==> src/rtl/alu_pkg.sv <==
// Shared ALU function codes used by every stage that drives or decodes EXE_CMD.
package alu_pkg;

  typedef enum logic [2:0] {
    NOP  = 3'd0,
    RADD = 3'd1,
    RSUB = 3'd2,
    RSLL = 3'd3,
    RSRL = 3'd4
  } alu_cmd_e;

endpackage

==> src/rtl/decode_pkg.sv <==
// Decode-stage definitions: opcode map, instruction field positions, register count.
package decode_pkg;

  localparam int NUM_REGS = 8;
  localparam int REG_AW   = 3;

  localparam int OPC_MSB = 15, OPC_LSB = 13;
  localparam int RD_MSB  = 12, RD_LSB  = 10;
  localparam int RS1_MSB = 9,  RS1_LSB = 7;
  localparam int RS2_MSB = 6,  RS2_LSB = 4;
  localparam int IMM_MSB = 7,  IMM_LSB = 0;

  typedef enum logic [2:0] {
    OP_NOP  = 3'b000,
    OP_ADD  = 3'b001,
    OP_SUB  = 3'b010,
    OP_SLL  = 3'b011,
    OP_SRL  = 3'b100,
    OP_LDI  = 3'b101,
    OP_ILL6 = 3'b110,
    OP_ILL7 = 3'b111
  } opcode_e;

  function automatic logic reads_sources(opcode_e op);
    return op inside {OP_ADD, OP_SUB, OP_SLL, OP_SRL};
  endfunction

  // R0 is constant, so it can never be the subject of a hazard or bypass.
  function automatic logic src_hit(logic [REG_AW-1:0] src, logic [REG_AW-1:0] tgt);
    return (src != '0) && (src == tgt);
  endfunction

endpackage

==> src/rtl/decode_stage_regfile.sv <==
// 8 x DW register file: two combinational read ports, one write port, R0 reads zero.
module regfile
  import decode_pkg::*;
#(
  parameter int DW = 8
) (
  input  logic              clk,
  input  logic              reset,
  input  logic [REG_AW-1:0] raddr1_i,
  input  logic [REG_AW-1:0] raddr2_i,
  output logic [DW-1:0]     rdata1_o,
  output logic [DW-1:0]     rdata2_o,
  input  logic              we_i,
  input  logic [REG_AW-1:0] waddr_i,
  input  logic [DW-1:0]     wdata_i
);

  logic [DW-1:0] mem_q [NUM_REGS];

  // NOTE: this array is small and must read as zero after reset, so it is
  // reset like ordinary flops; large RAMs would normally be left unreset.
  // NOTE: sequential state uses <= so every flop samples pre-edge values.
  always_ff @(posedge clk or posedge reset) begin
    if (reset) begin
      for (int i = 0; i < NUM_REGS; i++) mem_q[i] <= '0;
    end else if (we_i && (waddr_i != '0)) begin
      mem_q[waddr_i] <= wdata_i;
    end
  end

  assign rdata1_o = (raddr1_i == '0) ? '0 : mem_q[raddr1_i];
  assign rdata2_o = (raddr2_i == '0) ? '0 : mem_q[raddr2_i];

endmodule

==> src/rtl/decode_stage.sv <==
// Decode stage: register read, hazard stall, registered ALU operands with valid/ready.
// Define DECODE_FWD_EN to bypass writeback data into the source reads.
module decode_stage
  import decode_pkg::*;
  import alu_pkg::*;
#(
  parameter int n = 8
) (
  input  logic              clk,
  input  logic              reset,
  input  logic [15:0]       instr,
  input  logic              in_valid,
  output logic              in_ready,
  output logic [n-1:0]      a,
  output logic [n-1:0]      b,
  output logic [2:0]        EXE_CMD,
  output logic [2:0]        rd,
  output logic              out_valid,
  input  logic              out_ready,
  input  logic              wb_en,
  input  logic [REG_AW-1:0] wb_addr,
  input  logic [n-1:0]      wb_data,
  output logic              illegal
);

  opcode_e           op;
  logic [REG_AW-1:0] f_rd, f_rs1, f_rs2;
  logic [7:0]        f_imm;
  logic              uses_src;

  assign op       = opcode_e'(instr[OPC_MSB:OPC_LSB]);
  assign f_rd     = instr[RD_MSB:RD_LSB];
  assign f_rs1    = instr[RS1_MSB:RS1_LSB];
  assign f_rs2    = instr[RS2_MSB:RS2_LSB];
  assign f_imm    = instr[IMM_MSB:IMM_LSB];
  assign uses_src = reads_sources(op);

  logic [n-1:0]      a_q, a_d, b_q, b_d;
  alu_cmd_e          cmd_q, cmd_d;
  logic [REG_AW-1:0] rd_q, rd_d;
  logic              valid_q, valid_d, illegal_q, illegal_d;

  logic [n-1:0] rf_rd1, rf_rd2, src1_val, src2_val;
  logic         stall, accept;

  regfile #(.DW(n)) u_regfile (
    .clk      (clk),
    .reset    (reset),
    .raddr1_i (f_rs1),
    .raddr2_i (f_rs2),
    .rdata1_o (rf_rd1),
    .rdata2_o (rf_rd2),
    .we_i     (wb_en),
    .waddr_i  (wb_addr),
    .wdata_i  (wb_data)
  );

`ifdef DECODE_FWD_EN
  // Only a held (not yet consumed) result can be missing; a consumed one arrives on wb.
  always_comb begin
    src1_val = src_hit(f_rs1, wb_addr) && wb_en ? wb_data : rf_rd1;
    src2_val = src_hit(f_rs2, wb_addr) && wb_en ? wb_data : rf_rd2;
    stall    = uses_src && valid_q && !out_ready &&
               (src_hit(f_rs1, rd_q) || src_hit(f_rs2, rd_q));
  end
`else
  always_comb begin
    src1_val = rf_rd1;
    src2_val = rf_rd2;
    stall    = uses_src &&
               ((valid_q && (src_hit(f_rs1, rd_q) || src_hit(f_rs2, rd_q))) ||
                (wb_en && (src_hit(f_rs1, wb_addr) || src_hit(f_rs2, wb_addr))));
  end
`endif

  assign in_ready = (!valid_q || out_ready) && !stall;
  assign accept   = in_valid && in_ready;

  // NOTE: every target gets a default first, so no path leaves one unassigned (no latch).
  always_comb begin
    a_d       = a_q;
    b_d       = b_q;
    cmd_d     = cmd_q;
    rd_d      = rd_q;
    valid_d   = valid_q;
    illegal_d = illegal_q;
    if (accept) begin
      valid_d = 1'b1;
      a_d     = '0;
      b_d     = '0;
      cmd_d   = NOP;
      rd_d    = '0;
      case (op)
        OP_ADD, OP_SUB, OP_SLL, OP_SRL: begin
          a_d  = src1_val;
          b_d  = src2_val;
          rd_d = f_rd;
          case (op)
            OP_ADD:  cmd_d = RADD;
            OP_SUB:  cmd_d = RSUB;
            OP_SLL:  cmd_d = RSLL;
            default: cmd_d = RSRL;
          endcase
        end
        OP_LDI: begin
          a_d   = n'(f_imm);
          cmd_d = RADD;
          rd_d  = f_rd;
        end
        OP_ILL6, OP_ILL7: illegal_d = 1'b1;
        default: ;
      endcase
    end else if (out_ready) begin
      valid_d = 1'b0;
    end
  end

  always_ff @(posedge clk or posedge reset) begin
    if (reset) begin
      a_q       <= '0;
      b_q       <= '0;
      cmd_q     <= NOP;
      rd_q      <= '0;
      valid_q   <= 1'b0;
      illegal_q <= 1'b0;
    end else begin
      a_q       <= a_d;
      b_q       <= b_d;
      cmd_q     <= cmd_d;
      rd_q      <= rd_d;
      valid_q   <= valid_d;
      illegal_q <= illegal_d;
    end
  end

  assign a         = a_q;
  assign b         = b_q;
  assign EXE_CMD   = cmd_q;
  assign rd        = rd_q;
  assign out_valid = valid_q;
  assign illegal   = illegal_q;

endmodule

==> config.mk <==
export PLATFORM = ihp-sg13g2
export DESIGN_NAME = decode_stage
export DESIGN_NICKNAME = d
export VERILOG_FILES = /design/src/rtl/alu_pkg.sv /design/src/rtl/decode_pkg.sv /design/src/rtl/decode_stage_regfile.sv /design/src/rtl/decode_stage.sv
export SDC_FILE = /design/constraint.sdc
export NUM_CORES = 1
export LEC_CHECK = 0
export ABC_AREA = 1
export BUFFER_PORTS_ARGS = -buffer_cell sg13g2_buf_2
export CAP_MARGIN = 10
export CORE_MARGIN = 22
export CORE_UTILIZATION = 63
export DETAILED_ROUTE_END_ITERATION = 7
export GPL_TIMING_DRIVEN = 0
export HOLD_SLACK_MARGIN = 0.12
export PLACE_DENSITY = 0.95
export SYNTH_ARGS = -nofsm -noshare
export SYNTH_HDL_FRONTEND = slang
export SYNTH_SLANG_ARGS = --single-unit
export TNS_END_PERCENT = 20
==> constraint.sdc <==
create_clock -name clk -period 4.52 [get_ports clk]
set_input_delay 0.678 -clock clk [delete_from_list [all_inputs] [get_ports clk]]
set_output_delay 0.678 -clock clk [all_outputs]
set_load 0.01 [all_outputs]
; Yosys cells after proc, flatten, opt, wreduce, memory -nomap -nowiden
; Index checks and enable logic that the tools add are counted.
[totals]
word_cells = 78
ff_bits = 88
[op_classes]
order_cmp = 4
eq_ne = 11
reduce_logical = 28
n_mux = 18
bitwise_logic = 3
[ops]
columns = operator, n
row1 = bitwise mux 64 bit, 1
row2 = two-way mux 8 bit, 8
row3 = binary-select mux 8 bit (select 3 bit), 2
row4 = demux 8 bit (select 3 bit), 1
row5 = case mux 8 bit (2 select lines), 1
row6 = equality test 3 bit, 4
row7 = equality test 3 bit (second input constant), 4
row8 = >= comparator 4 bit (second input constant), 3
row9 = inverter 3 -> 4 bit, 3
row10 = logical AND 1 bit, 11
row11 = case mux 3 bit (3 select lines), 1
row12 = nonzero test 3 bit, 3
row13 = equality test 3 x 2 -> 1 bit (second input constant), 2
row14 = zero test 3 bit, 2
row15 = case mux 3 bit (2 select lines), 1
row16 = OR reduction 5 bit, 1
row17 = logical OR 1 bit, 4
row18 = < comparator 4 x 1 -> 1 bit (second input constant), 1
row19 = nonzero test 4 bit, 1
row20 = OR reduction 4 bit, 1
row21 = equality test 3 x 1 -> 1 bit (second input constant), 1
row22 = two-way mux 3 bit, 1
row23 = zero test 1 bit, 2
row24 = two-way mux 1 bit, 2
row25 = other kinds (3), 3

; Logic depth before layout (Yosys ltp)
; Gate-level depths: netlist (run 1).
[logic_depth]
word_depth = 10
mapped_depth = 16

; Hierarchy
; Synthesis (run 1) repeated with hierarchy kept, for this count alone.
[hier_totals]
hier_cells = 724
area_unflattened_um2 = 9300.6
[by_module_without_submodules]
columns = module, area_per_inst_um2, n_inst, cells_each
row1 = regfile, 6537.3, 1, 528
row2 = decode_stage, 2763.3, 1, 196

; Worst setup path after synthesis (run 1)
; No wires, ideal clock.
[synth_path]
path_type = input to output
start = input port wb_addr[1]
end = output port in_ready
path_slack_ps = 2430
t_arrival_ps = 1412
n_path_buf = 3
cell_stages = 12
path_cell_list = buf_8 -> xnor2_1 -> nand2_1 -> nor2b_2 -> nand2_1 -> nand2_2 -> nand2_2 -> nand2_2 -> nand2_2 -> buf_8 -> buf_2 -> and2_1
[synth_via]
elab_chain_len = 8
[synth_rtl]
columns = item, line
row1 = start: declaration, decode_stage.sv:21  ; input logic [REG_AW-1:0] wb_addr,
row2 = equality test 3 bit, decode_pkg.sv:30  ; return (src != '0) && (src == tgt);
row3 = logical AND 1 bit, decode_pkg.sv:30
row4 = logical OR 1 bit (*), decode_stage.sv:72  ; (wb_en && (src_hit(f_rs1, wb_addr) || src_hit(f_rs2, wb_addr))));
row5 = logical AND 1 bit (*), decode_stage.sv:72
row6 = logical OR 1 bit (*), decode_stage.sv:71  ; ((valid_q && (src_hit(f_rs1, rd_q) || src_hit(f_rs2, rd_q))) ||
row7 = logical AND 1 bit (*), decode_stage.sv:70  ; stall = uses_src &&
row8 = zero test 1 bit (*), decode_stage.sv:76  ; assign in_ready = (!valid_q || out_ready) && !stall;
row9 = logical AND 1 bit (*), decode_stage.sv:76
row10 = end: declaration, decode_stage.sv:13  ; output logic in_ready,
; Mark *: on every way between the ends. The rest lies on a longest branch, timed or not.

; Worst setup path after layout (run 1)
[layout_path]
start = input port instr[4]
end = output port in_ready
[layout_via]
elab_chain_len = 8
[layout_rtl]
columns = item, line
row1 = start: declaration, decode_stage.sv:11  ; input logic [15:0] instr,
row2 = equality test 3 bit / nonzero test 3 bit (equally long branches), decode_pkg.sv:30
row3 = logical AND 1 bit, decode_pkg.sv:30
row4 = "logical OR 1 bit, on equally long branches", "decode_stage.sv:71, decode_stage.sv:72"
row5 = "logical AND 1 bit, on equally long branches", "decode_stage.sv:71, decode_stage.sv:72"
row6 = logical OR 1 bit (*), decode_stage.sv:71
row7 = logical AND 1 bit (*), decode_stage.sv:70
row8 = zero test 1 bit (*), decode_stage.sv:76
row9 = logical AND 1 bit (*), decode_stage.sv:76
; Marked as above.

==> results by group, run 1 <==
Place
  • Placer's final routability congestion estimate: 0.5131
  • Cells after DPL: 728
  • Port Buffers: 49
  • Detailed placement HPWL: 16.48 mm

Floorplanning
  • Die width: 162.7 µm
  • Die area: 0.02648 mm²
  • Initial Util: 63.93%
  • Number of primary I/O pins: 57
  • Core area: 0.01389 mm²
  • Site Rows: 31
  • Tapcells inserted: 0
  • Die H: 162.7 µm

Yosys
  • Post-synthesis sequential area ratio: 44.13%
  • Synth Area per Inst: 14.05 µm²
  • Unique cell type count in the Yosys netlist: 28
  • Yosys reg bits: 80
  • Synth Net Count: 664
  • Yosys warns: 1
  • Number of cells produced by synthesis: 632
  • Mapped Area: 0.008881 mm²

Route
  • ANT nets after route: 0
  • Initial DRT Pass Iterations: 5
  • Via count: 5,198
  • Vias per cell: 6.977
  • Drt drc: 0
  • WL per Instance: 29.02 µm
  • DR iter-0 viols: 551
  • Total wire length: 21.62 mm

STA
  • Slew headroom: 80.71%
  • Final setup vio count: 0
  • Fin Setup TNS: 0 ps
  • Post-route clock period utilization: 61.53%
  • RSZ-0062 raised after global routing: no
  • Slew @ Worst Pin: 483.8 ps
  • Max-fanout violation count: 1
  • Fmax: 359.5 MHz
  • Fin Clk Skew: 6.504 ps
  • Final hold violation count: 0
  • Min Hold Slack: 290.3 ps
  • Final Max Tran Viols: 0
  • Fin crit period: 2781 ps

Clock network
  • Num Clock Sinks: 80
  • Num CTS Buffers: 17
  • # resized after CTS: 0
  • Longest Clk Path Bufs: 2
  • Clock H-tree levels: 4
  • Worst skew pair latency: 340 ps
  • Postcts setup bufs: 0
  • CTS Hold Bufs: 0
  • CTS root buffer: buf_4
  • CTS tree: done
  • Worst-path clk slew: 30 ps

Status
  • Status: finished, violations left
  • Failing checks: fanout limit

Layout
  • Most frequent cells in the layout: nand2_1, o21ai_1, dfrbpq_1
  • Commonest non-fill, non-tap cell in the layout: nand2_1
  • Non-Filler Instances: 745
  • Layout area overhead: 13.26%
  • # fillers: 608
  • ANT cells: 0
  • Share of cells above drive strength 1: 19.87%
  • Nets: 779

Global routing
  • Number of global-route vias before repair: 4,846
  • Largest net degree at the start of global routing: 17
  • Initial antenna violation count: 0
  • Total GRT Usage: 11.23%
  • Overflow after GRT: 0
  • Global-route wire length before repair: 33.41 mm

Setup path
  • Cells along the critical path: buf_2 -> inv_2 -> buf_8 -> buf_1 -> nand2_2 -> nand2_2 -> nand3_1 -> nand2_2 -> nand2_2 -> nand2_2 -> nand2_2 -> buf_8 -> buf_2 -> buf_1 -> and2_1 -> buf_2
  • Startpoint types: primary input
  • CP arrival: 2100 ps
  • CP Class: primary input to output pin
  • CP max-delay cell: buf_1
  • CP Capture Type: output pin
  • Worst path max stage delay: 210 ps
  • CP Data Required Time: 3840 ps
  • Worst Path Max Fanout: 8
  • Most frequent cell on the critical path: nand2_2

Power and ir drop
  • Power per cell area: 198.0 mW/mm²
  • Max IR drop VDD: 2275 µV
  • Leak: 0.3172 µW

Worst hold path
  • Hold crit path type: register to register

Job
  • Maximum Capacitance Violations: 0
cells in the mapped netlist:
cell      count  share of area (%)
xor2_1        6               0.98
nand2_2      51                6.3
nor2b_1       5               0.51
a22oi_1       9                1.1
nor2_1       42                3.4
o21ai_1     101                 10
nor3_2        3               0.55
and2_1        1               0.10
or2_2         1               0.12
nand4_1      24                2.9
inv_8         1               0.20
nor3_1       13                1.3
nand2_1     125                 10
nand2b_2      1               0.16
nor2b_2       1               0.14
buf_8         9                2.4
buf_16        3                1.5
nand2b_1      4               0.41
a21oi_1      52                5.3
buf_1        24                2.0
xnor2_1       3               0.49
inv_16        1               0.39
inv_2         1              0.082
dfrbpq_1     80                 44
inv_1        57                3.5
buf_2         9               0.92
nand3_1       4               0.41
inv_4         1               0.12
state kept, by name, indices dropped and copies added, names as in the netlist:
name             cells
out_valid            1
illegal              1
EXE_CMD              3
b                    8
rd                   3
a                    8
u_regfile.mem_q     56
worst max-delay path, delay by kind of cell:
kind | cells | cell delay (ps)
AND/OR/NAND/NOR | 8 | 600
buffers and inverters | 8 | 820
logic make-up (layout without fill, tap and decap cells):
kind of cell / Yosys count / count (layout) / synth area share, %
xor+xnor: 9 / 9 / 1.471
flops: 80 / 80 / 44.13
simple gates: 275 / 275 / 26.58
buf+inv: 106 / 219 / 11.09
compound gates: 162 / 162 / 16.73
power breakdown:
part           internal (µW)  switching, µW  total (µW)
Sequential              1120           58.4        1180
Clock                    267            187         454
Combinational            141            219         360
Total                   1530            464        1990
layout make-up:
| type | instances | area [µm²] | share of cell area, % |
|---|---|---|---|
| buffer | 45 | 604.2 | 6.007 |
| clock buffer | 17 | 391.9 | 3.896 |
| inverter | 61 | 381.0 | 3.788 |
| multi-input combinational | 446 | 3977 | 39.54 |
| sequential | 80 | 3919 | 38.96 |
| timing repair buffer | 96 | 785.6 | 7.810 |
routing by layer:
metal / wire length [µm] / GRT usage [%] / vias up
Metal5: 32 / 0 / -
Metal4: 2896 / 2.156 / 5
Metal3: 8680 / 15.63 / 471
Metal2: 10010 / 29.06 / 2361
Metal1: - / - / 2361
metrics by stage:
stage          setup slack, ps  area (µm²)  utilization, %  total power, µW
3_3_place_gp              1774        9326           67.13             1498
5_1_grt                   1685       10060           72.40             2057
2_1_floorplan             2246        8881               -             1400
6_report                  1739       10060           72.40             1992
3_5_place_dp              1830        9667           69.58             1529
4_1_cts                   1771       10060           72.40             1983
path summary, 6_finish.rpt:
check                      cells past startpoint               from                         endpoint  slack, ps
max in group asynchronous                      6              reset  u_regfile.mem_q[55]$_DFFE_PP0P_       3090
hold / removal                                 2   a[3]$_DFFE_PP0P_                 a[3]$_DFFE_PP0P_        290
setup / recovery                              16           instr[4]                         in_ready       1740
setup reg to reg                              14  rd[2]$_DFFE_PP0P_           EXE_CMD[2]$_DFFE_PP0P_       2970
min in group asynchronous                      3              reset                 b[1]$_DFFE_PP0P_        760
hold reg to reg                                2   a[3]$_DFFE_PP0P_                 a[3]$_DFFE_PP0P_        290
(Power assumes the default switching activity.)
==> run 2, diff against run 1 <==
--- a/config.mk
+++ b/config.mk
@@ -9,11 +9,11 @@
 export BUFFER_PORTS_ARGS = -buffer_cell sg13g2_buf_2
 export CAP_MARGIN = 10
 export CORE_MARGIN = 22
-export CORE_UTILIZATION = 63
+export CORE_UTILIZATION = 59
 export DETAILED_ROUTE_END_ITERATION = 7
 export GPL_TIMING_DRIVEN = 0
 export HOLD_SLACK_MARGIN = 0.12
-export PLACE_DENSITY = 0.95
+export PLACE_DENSITY = 0.9
 export SYNTH_ARGS = -nofsm -noshare
 export SYNTH_HDL_FRONTEND = slang
 export SYNTH_SLANG_ARGS = --single-unit
==> constraint.sdc (replaced) <==
create_clock -name clk -period 2.6 [get_ports clk]
set_input_delay 0.39 -clock clk [delete_from_list [all_inputs] [get_ports clk]]
set_output_delay 0.39 -clock clk [all_outputs]
set_load 0.01 [all_outputs]
==> results by group, run 2 (same netlist as run 1, synthesis figures left out) <==
Worst hold path
  • Hold path start: wb_data[0]
  • Hold worst-path end: u_regfile.mem_q[32]$_DFFE_PP0P_
  • Hold path cells: 3
  • Hold crit path type: primary input to register

Route
  • Vias per cell: 6.702
  • WL per Instance: 27.14 µm
  • DR iter-0 viols: 374
  • Initial DRT Pass Iterations: 5
  • Metal4 wire len: 2.107 mm
  • Wire length on Metal2: 9.545 mm
  • Total wire length: 20.25 mm
  • WL Metal3: 8.498 mm
  • Drt drc: 0
  • Via count: 5,000
  • ANT nets after route: 0

STA
  • RSZ-0062 raised after global routing: no
  • Final Max Tran Viols: 0
  • Final hold violation count: 0
  • Post-route clock period utilization: 80.35%
  • Max-fanout violation count: 1
  • Fin crit period: 2089 ps
  • Fmax: 478.7 MHz
  • Slew headroom: 80.72%
  • Slew @ Worst Pin: 483.3 ps
  • Fin Clk Skew: 4.641 ps
  • Min setup slack post-route: 510.8 ps
  • Final setup vio count: 0
  • Fin Setup TNS: 0 ps

Clock network
  • CTS tree: done
  • Worst skew pair latency: 330 ps
  • Worst-path clk slew: 30 ps
  • CTS root buffer: buf_4
  • Longest Clk Path Bufs: 2
  • # resized after CTS: 0
  • Clock H-tree levels: 4
  • Postcts setup bufs: 0
  • CTS Hold Bufs: 0
  • Num CTS Buffers: 17
  • Num Clock Sinks: 80

Power and ir drop
  • Sequential fraction of design power: 59.5%
  • Int Power: 2655 µW
  • Max IR drop VDD: 8664 µV
  • Clock power frac: 22.7%
  • Sw Share: 22.64%
  • NetSw: 777.4 µW
  • Leak: 0.3663 µW
  • Power per cell area: 341.0 mW/mm²
  • Total Power: 3433 µW
  • Combinational Power Share: 17.8%

Floorplanning
  • Core area: 0.01481 mm²
  • Tapcells inserted: 0
  • Die width: 166.7 µm
  • Initial Util: 59.99%
  • Die H: 166.7 µm
  • Number of primary I/O pins: 57
  • Die area: 0.02779 mm²
  • Site Rows: 32

Global routing
  • Initial antenna violation count: 0
  • Number of global-route vias before repair: 4,850
  • Global-route wire length before repair: 31.77 mm
  • Largest net degree at the start of global routing: 17
  • Total GRT Usage: 9.870%
  • Overflow after GRT: 0

Setup path
  • Startpoint types: primary input
  • Cells along the critical path: buf_2 -> inv_2 -> buf_8 -> buf_1 -> nand2_2 -> nand2_2 -> nand3_1 -> nand2_2 -> nand2_2 -> nand2_2 -> nand2_2 -> buf_8 -> buf_2 -> buf_1 -> and2_1 -> buf_2
  • CP Capture Type: output pin
  • CP max-delay cell: buf_1
  • CP Data Required Time: 2210 ps
  • CP Class: primary input to output pin
  • Reg-to-reg endpoint: a[7]$_DFFE_PP0P_
  • Worst Path Max Fanout: 8
  • Reg2reg path depth: 14
  • Worst path max stage delay: 210 ps
  • Most frequent cell on the critical path: nand2_2
  • Worst r2r src: rd[1]$_DFFE_PP0P_
  • R2r setup slk: 1080 ps
  • CP arrival: 1700 ps

Layout
  • # fillers: 708
  • Most frequent cells in the layout: nand2_1, o21ai_1, dfrbpq_1
  • Layout area overhead: 13.34%
  • Area of the multi-input gates: 0.003977 mm²
  • Nets: 780
  • Seq. cell area: 0.003919 mm²
  • Commonest non-fill, non-tap cell in the layout: nand2_1
  • Reg with most FFs: u_regfile.mem_q
  • Max FFs per register: 56
  • ANT cells: 0
  • Share of cells above drive strength 1: 19.84%

Place
  • Placement Setup Slack: 506.1 ps
  • Port Buffers: 49
  • Detailed placement HPWL: 16.07 mm
  • Placer's final routability congestion estimate: 0.5389

Job
  • Maximum Capacitance Violations: 0

Status
  • Failing checks: fanout limit
  • Status: finished, violations left
run 2: changes by cell type in the layout (fill, tap and decap cells not counted), sizes merged:
cell,delta
buf,+1
run 2: critical path, delay by kind of cell:
family,cells,cell delay (ps)
simple gates,8,530
buf+inv,8,780
run 2: final cells by class:
cell class                      instances  share of cell area, %
Timing Repair Buffer                   97                  7.877
Multi-Input combinational cell        446                  39.51
Buffer                                 45                  6.002
Inverter                               61                  3.785
Clock buffer                           17                  3.893
Sequential cell                        80                  38.93
run 2: worst max-delay path by stage:
stage	startpoint	slack [ps]	endpoint
finish	instr[4]	510	in_ready
global route	instr[4]	400	in_ready
CTS	instr[4]	500	in_ready
detailed placement	instr[4]	510	in_ready
global placement	reset	120	u_regfile.mem_q[3]$_DFFE_PP0P_
floorplan	reset	610	EXE_CMD[0]$_DFFE_PP0P_
run 2: power groups by stage:
stage / Sequential (µW) / Clock, µW / Combinational, µW
final: 2040 / 779 / 613
after global routing: 2050 / 830 / 673
after CTS: 2040 / 781 / 605
after detailed placement: 2050 / 0 / 600
after global placement: 2050 / 0 / 557
after floorplan: 2050 / 0 / 387
run 2: routing by layer:
metal / track usage (%) / up-vias / part of all wire [%]
Metal1: - / 2347 / -
Metal2: 24.69 / 2296 / 47
Metal3: 14.65 / 343 / 42
Metal4: 1.520 / 14 / 10
Metal5: 0 / - / 0.47
run 2: through the flow:
stage	instance area, µm²	cells	hold WS [ps]	utilization [%]
after floorplan	8881	632	267.9	-
after global placement	9326	681	273.4	62.99
after detailed placement	9674	729	278.9	65.34
after CTS	10070	746	221.4	67.99
after global routing	10070	746	211.9	67.99
final	10070	746	231.5	67.99
==> run 3, diff against run 2 <==
--- a/config.mk
+++ b/config.mk
@@ -5,15 +5,15 @@
 export SDC_FILE = /design/constraint.sdc
 export NUM_CORES = 1
 export LEC_CHECK = 0
-export ABC_AREA = 1
+export ABC_AREA = 0
 export BUFFER_PORTS_ARGS = -buffer_cell sg13g2_buf_2
 export CAP_MARGIN = 10
 export CORE_MARGIN = 22
-export CORE_UTILIZATION = 59
+export CORE_UTILIZATION = 52
 export DETAILED_ROUTE_END_ITERATION = 7
 export GPL_TIMING_DRIVEN = 0
 export HOLD_SLACK_MARGIN = 0.12
-export PLACE_DENSITY = 0.9
+export PLACE_DENSITY = 0.85
 export SYNTH_ARGS = -nofsm -noshare
 export SYNTH_HDL_FRONTEND = slang
 export SYNTH_SLANG_ARGS = --single-unit
==> constraint.sdc (replaced) <==
create_clock -name clk -period 1.7 [get_ports clk]
set_input_delay 0.255 -clock clk [delete_from_list [all_inputs] [get_ports clk]]
set_output_delay 0.255 -clock clk [all_outputs]
set_load 0.01 [all_outputs]
==> results by group, run 3 <==
Status
  • Status: finished, violations left
  • Failing checks: fanout limit

Setup path
  • Cells along the critical path: buf_4 -> buf_4 -> buf_1 -> buf_4 -> buf_1 -> mux2_1 -> a221oi_1 -> nor3_1 -> mux2_1
  • Worst Path Max Fanout: 8
  • Crit path launch: instr[4]
  • Worst r2r src: rd[2]$_DFFE_PP0P_
  • CP delay by family, top: buffers and inverters
  • Worst path max stage delay: 300 ps
  • Crit path buf inv count: 5
  • Startpoint types: primary input
  • CP Class: primary input to register
  • CP Data Required Time: 1920 ps
  • CP arrival: 1820 ps
  • Most frequent cell on the critical path: buf_4
  • CP Capture Type: register
  • CP max-delay cell: buf_1

Power and ir drop
  • Max IR drop VDD: 6063 µV
  • Leak: 0.4455 µW
  • Power per cell area: 592.6 mW/mm²

Clock network
  • Postcts setup bufs: 0
  • CTS tree: done
  • Worst-path clk slew: 30 ps
  • Num CTS Buffers: 17
  • Num Clock Sinks: 80
  • CTS root buffer: buf_4
  • Clock H-tree levels: 4
  • Longest Clk Path Bufs: 2
  • Worst skew pair latency: 340 ps

Global routing
  • Initial antenna violation count: 0
  • Largest net degree at the start of global routing: 17
  • Total GRT Usage: 7.748%
  • Global-route wire length before repair: 24.21 mm
  • Number of global-route vias before repair: 3,273
  • Overflow after GRT: 0

Floorplanning
  • Die width: 168.9 µm
  • Initial Util: 53.75%
  • Number of primary I/O pins: 57
  • Core area: 0.01510 mm²
  • Die area: 0.02853 mm²
  • Die H: 168.9 µm
  • Tapcells inserted: 0
  • Site Rows: 32

Job
  • Maximum Capacitance Violations: 0

Layout
  • Share of cells above drive strength 1: 18.79%
  • Nets: 481
  • Non-Filler Instances: 447
  • Reg with most FFs: u_regfile.mem_q
  • # fillers: 711
  • ANT cells: 0
  • Commonest non-fill, non-tap cell in the layout: mux2_1
  • Max FFs per register: 56
  • Most frequent cells in the layout: mux2_1, dfrbpq_1, buf_1
  • Layout area overhead: 12.95%
  • Final core occ: 60.71%

Yosys
  • Mapped Area: 0.008114 mm²
  • Count leader, synth: mux2_1
  • Synth Area per Inst: 22.92 µm²
  • Yosys warns: 1
  • Synth top area share: 48.30%
  • Largest area contributor in the netlist: dfrbpq_1
  • Top cells by count, synth: mux2_1, dfrbpq_1, nor3_1, buf_1, nor2b_1
  • Post-synthesis sequential area ratio: 48.30%
  • Yosys reg bits: 80
  • Prevailing post-synth register cell: dfrbpq_1
  • Unique cell type count in the Yosys netlist: 26
  • Number of cells produced by synthesis: 354
  • Synth Net Count: 386
  • Area contributors post-synth: dfrbpq_1, mux2_1, mux4_1, a221oi_1, nor3_1

Route
  • Vias per cell: 7.096
  • WL per Instance: 35.46 µm
  • Total wire length: 15.85 mm
  • Initial DRT Pass Iterations: 4
  • ANT nets after route: 0
  • DR iter-0 viols: 259
  • Drt drc: 0
  • Via count: 3,172

STA
  • Final setup vio count: 0
  • Fmax: 623.1 MHz
  • Fin Clk Skew: 6.965 ps
  • Slew @ Worst Pin: 390.2 ps
  • Final hold violation count: 0
  • Final Max Tran Viols: 0
  • Slew headroom: 84.44%
  • RSZ-0062 raised after global routing: no
  • Fin crit period: 1605 ps
  • Max-fanout violation count: 1
  • Post-route clock period utilization: 94.40%

Place
  • Detailed placement HPWL: 12.25 mm
  • Port Buffers: 42
  • Cells after DPL: 427
  • Placer's final routability congestion estimate: 0.4868

Worst hold path
  • Hold path start: out_ready
  • Hold crit path type: primary input to register
run 3: worst paths after layout:
path	end	slack, ps	cells past startpoint
max in group asynchronous	EXE_CMD[2]$_DFFE_PP0P_	700	6
max reg2reg	b[5]$_DFFE_PP0P_	200	8
min in group asynchronous	u_regfile.mem_q[18]$_DFFE_PP0P_	410	4
max	b[1]$_DFFE_PP0P_	100	9
min	out_valid$_DFFE_PP0P_	140	3
min reg2reg	illegal$_DFFE_PP0P_	290	2
run 3: timing repair:
action                                 CTS  global route
endpoints found under the hold margin    2             0
hold buffers                             3             0
setup endpoints to repair                0            17
gates resized for setup                  0             3
run 3: final cells by class:
cell class | instances | area (µm²) | area share [%]
flip-flops and latches | 80 | 3919 | 42.76
clock buffers | 17 | 391.9 | 4.276
repair buffers | 76 | 656.8 | 7.167
inverters | 8 | 45.36 | 0.4950
plain buffers | 42 | 562.5 | 6.137
multi-input cells | 224 | 3589 | 39.16
run 3: power breakdown:
group	total [µW]	switching, µW	internal (µW)
Sequential	3300	204	3090
Clock	1170	463	709
Combinational	962	373	589
Total	5430	1040	4390
run 3: metrics by stage:
stage | hold WS (ps) | TNS, ps | power (µW) | cell area (µm²) | setup slack [ps]
5_1_grt | 128.8 | 0 | 5629 | 9165 | 43.45
6_report | 139.0 | 0 | 5431 | 9165 | 95.12
3_3_place_gp | 271.8 | 0 | 4209 | 8497 | 210.1
2_1_floorplan | 283.8 | 0 | 3943 | 8116 | 440.0
4_1_cts | 121.1 | 0 | 5457 | 9163 | 14.85
3_5_place_dp | 279.7 | -3977 | 4282 | 8722 | -245.9
run 3: worst min-delay path: cells and delay by family:
family / cells / cell delay, ps
simple gates: 1 / 80
buf+inv: 1 / 50
compound gates: 1 / 50
run 3: cell families after synthesis:
group                  after synthesis  share of synthesized area, %
AO/OA/AOI/OAI                       29                         4.674
flip-flops                          80                         48.30
AND/OR/NAND/NOR                     73                         8.877
multiplexers                       110                         28.53
XOR/XNOR                            12                         2.147
buffers and inverters               50                         7.469
run 3: layer usage:
metal,GRT usage (%),up-vias,routed length [µm]
Metal1,-,1574,-
Metal2,20.37,1481,8452
Metal3,11.52,117,6755
Metal4,0.1746,0,644
Metal5,0,-,0
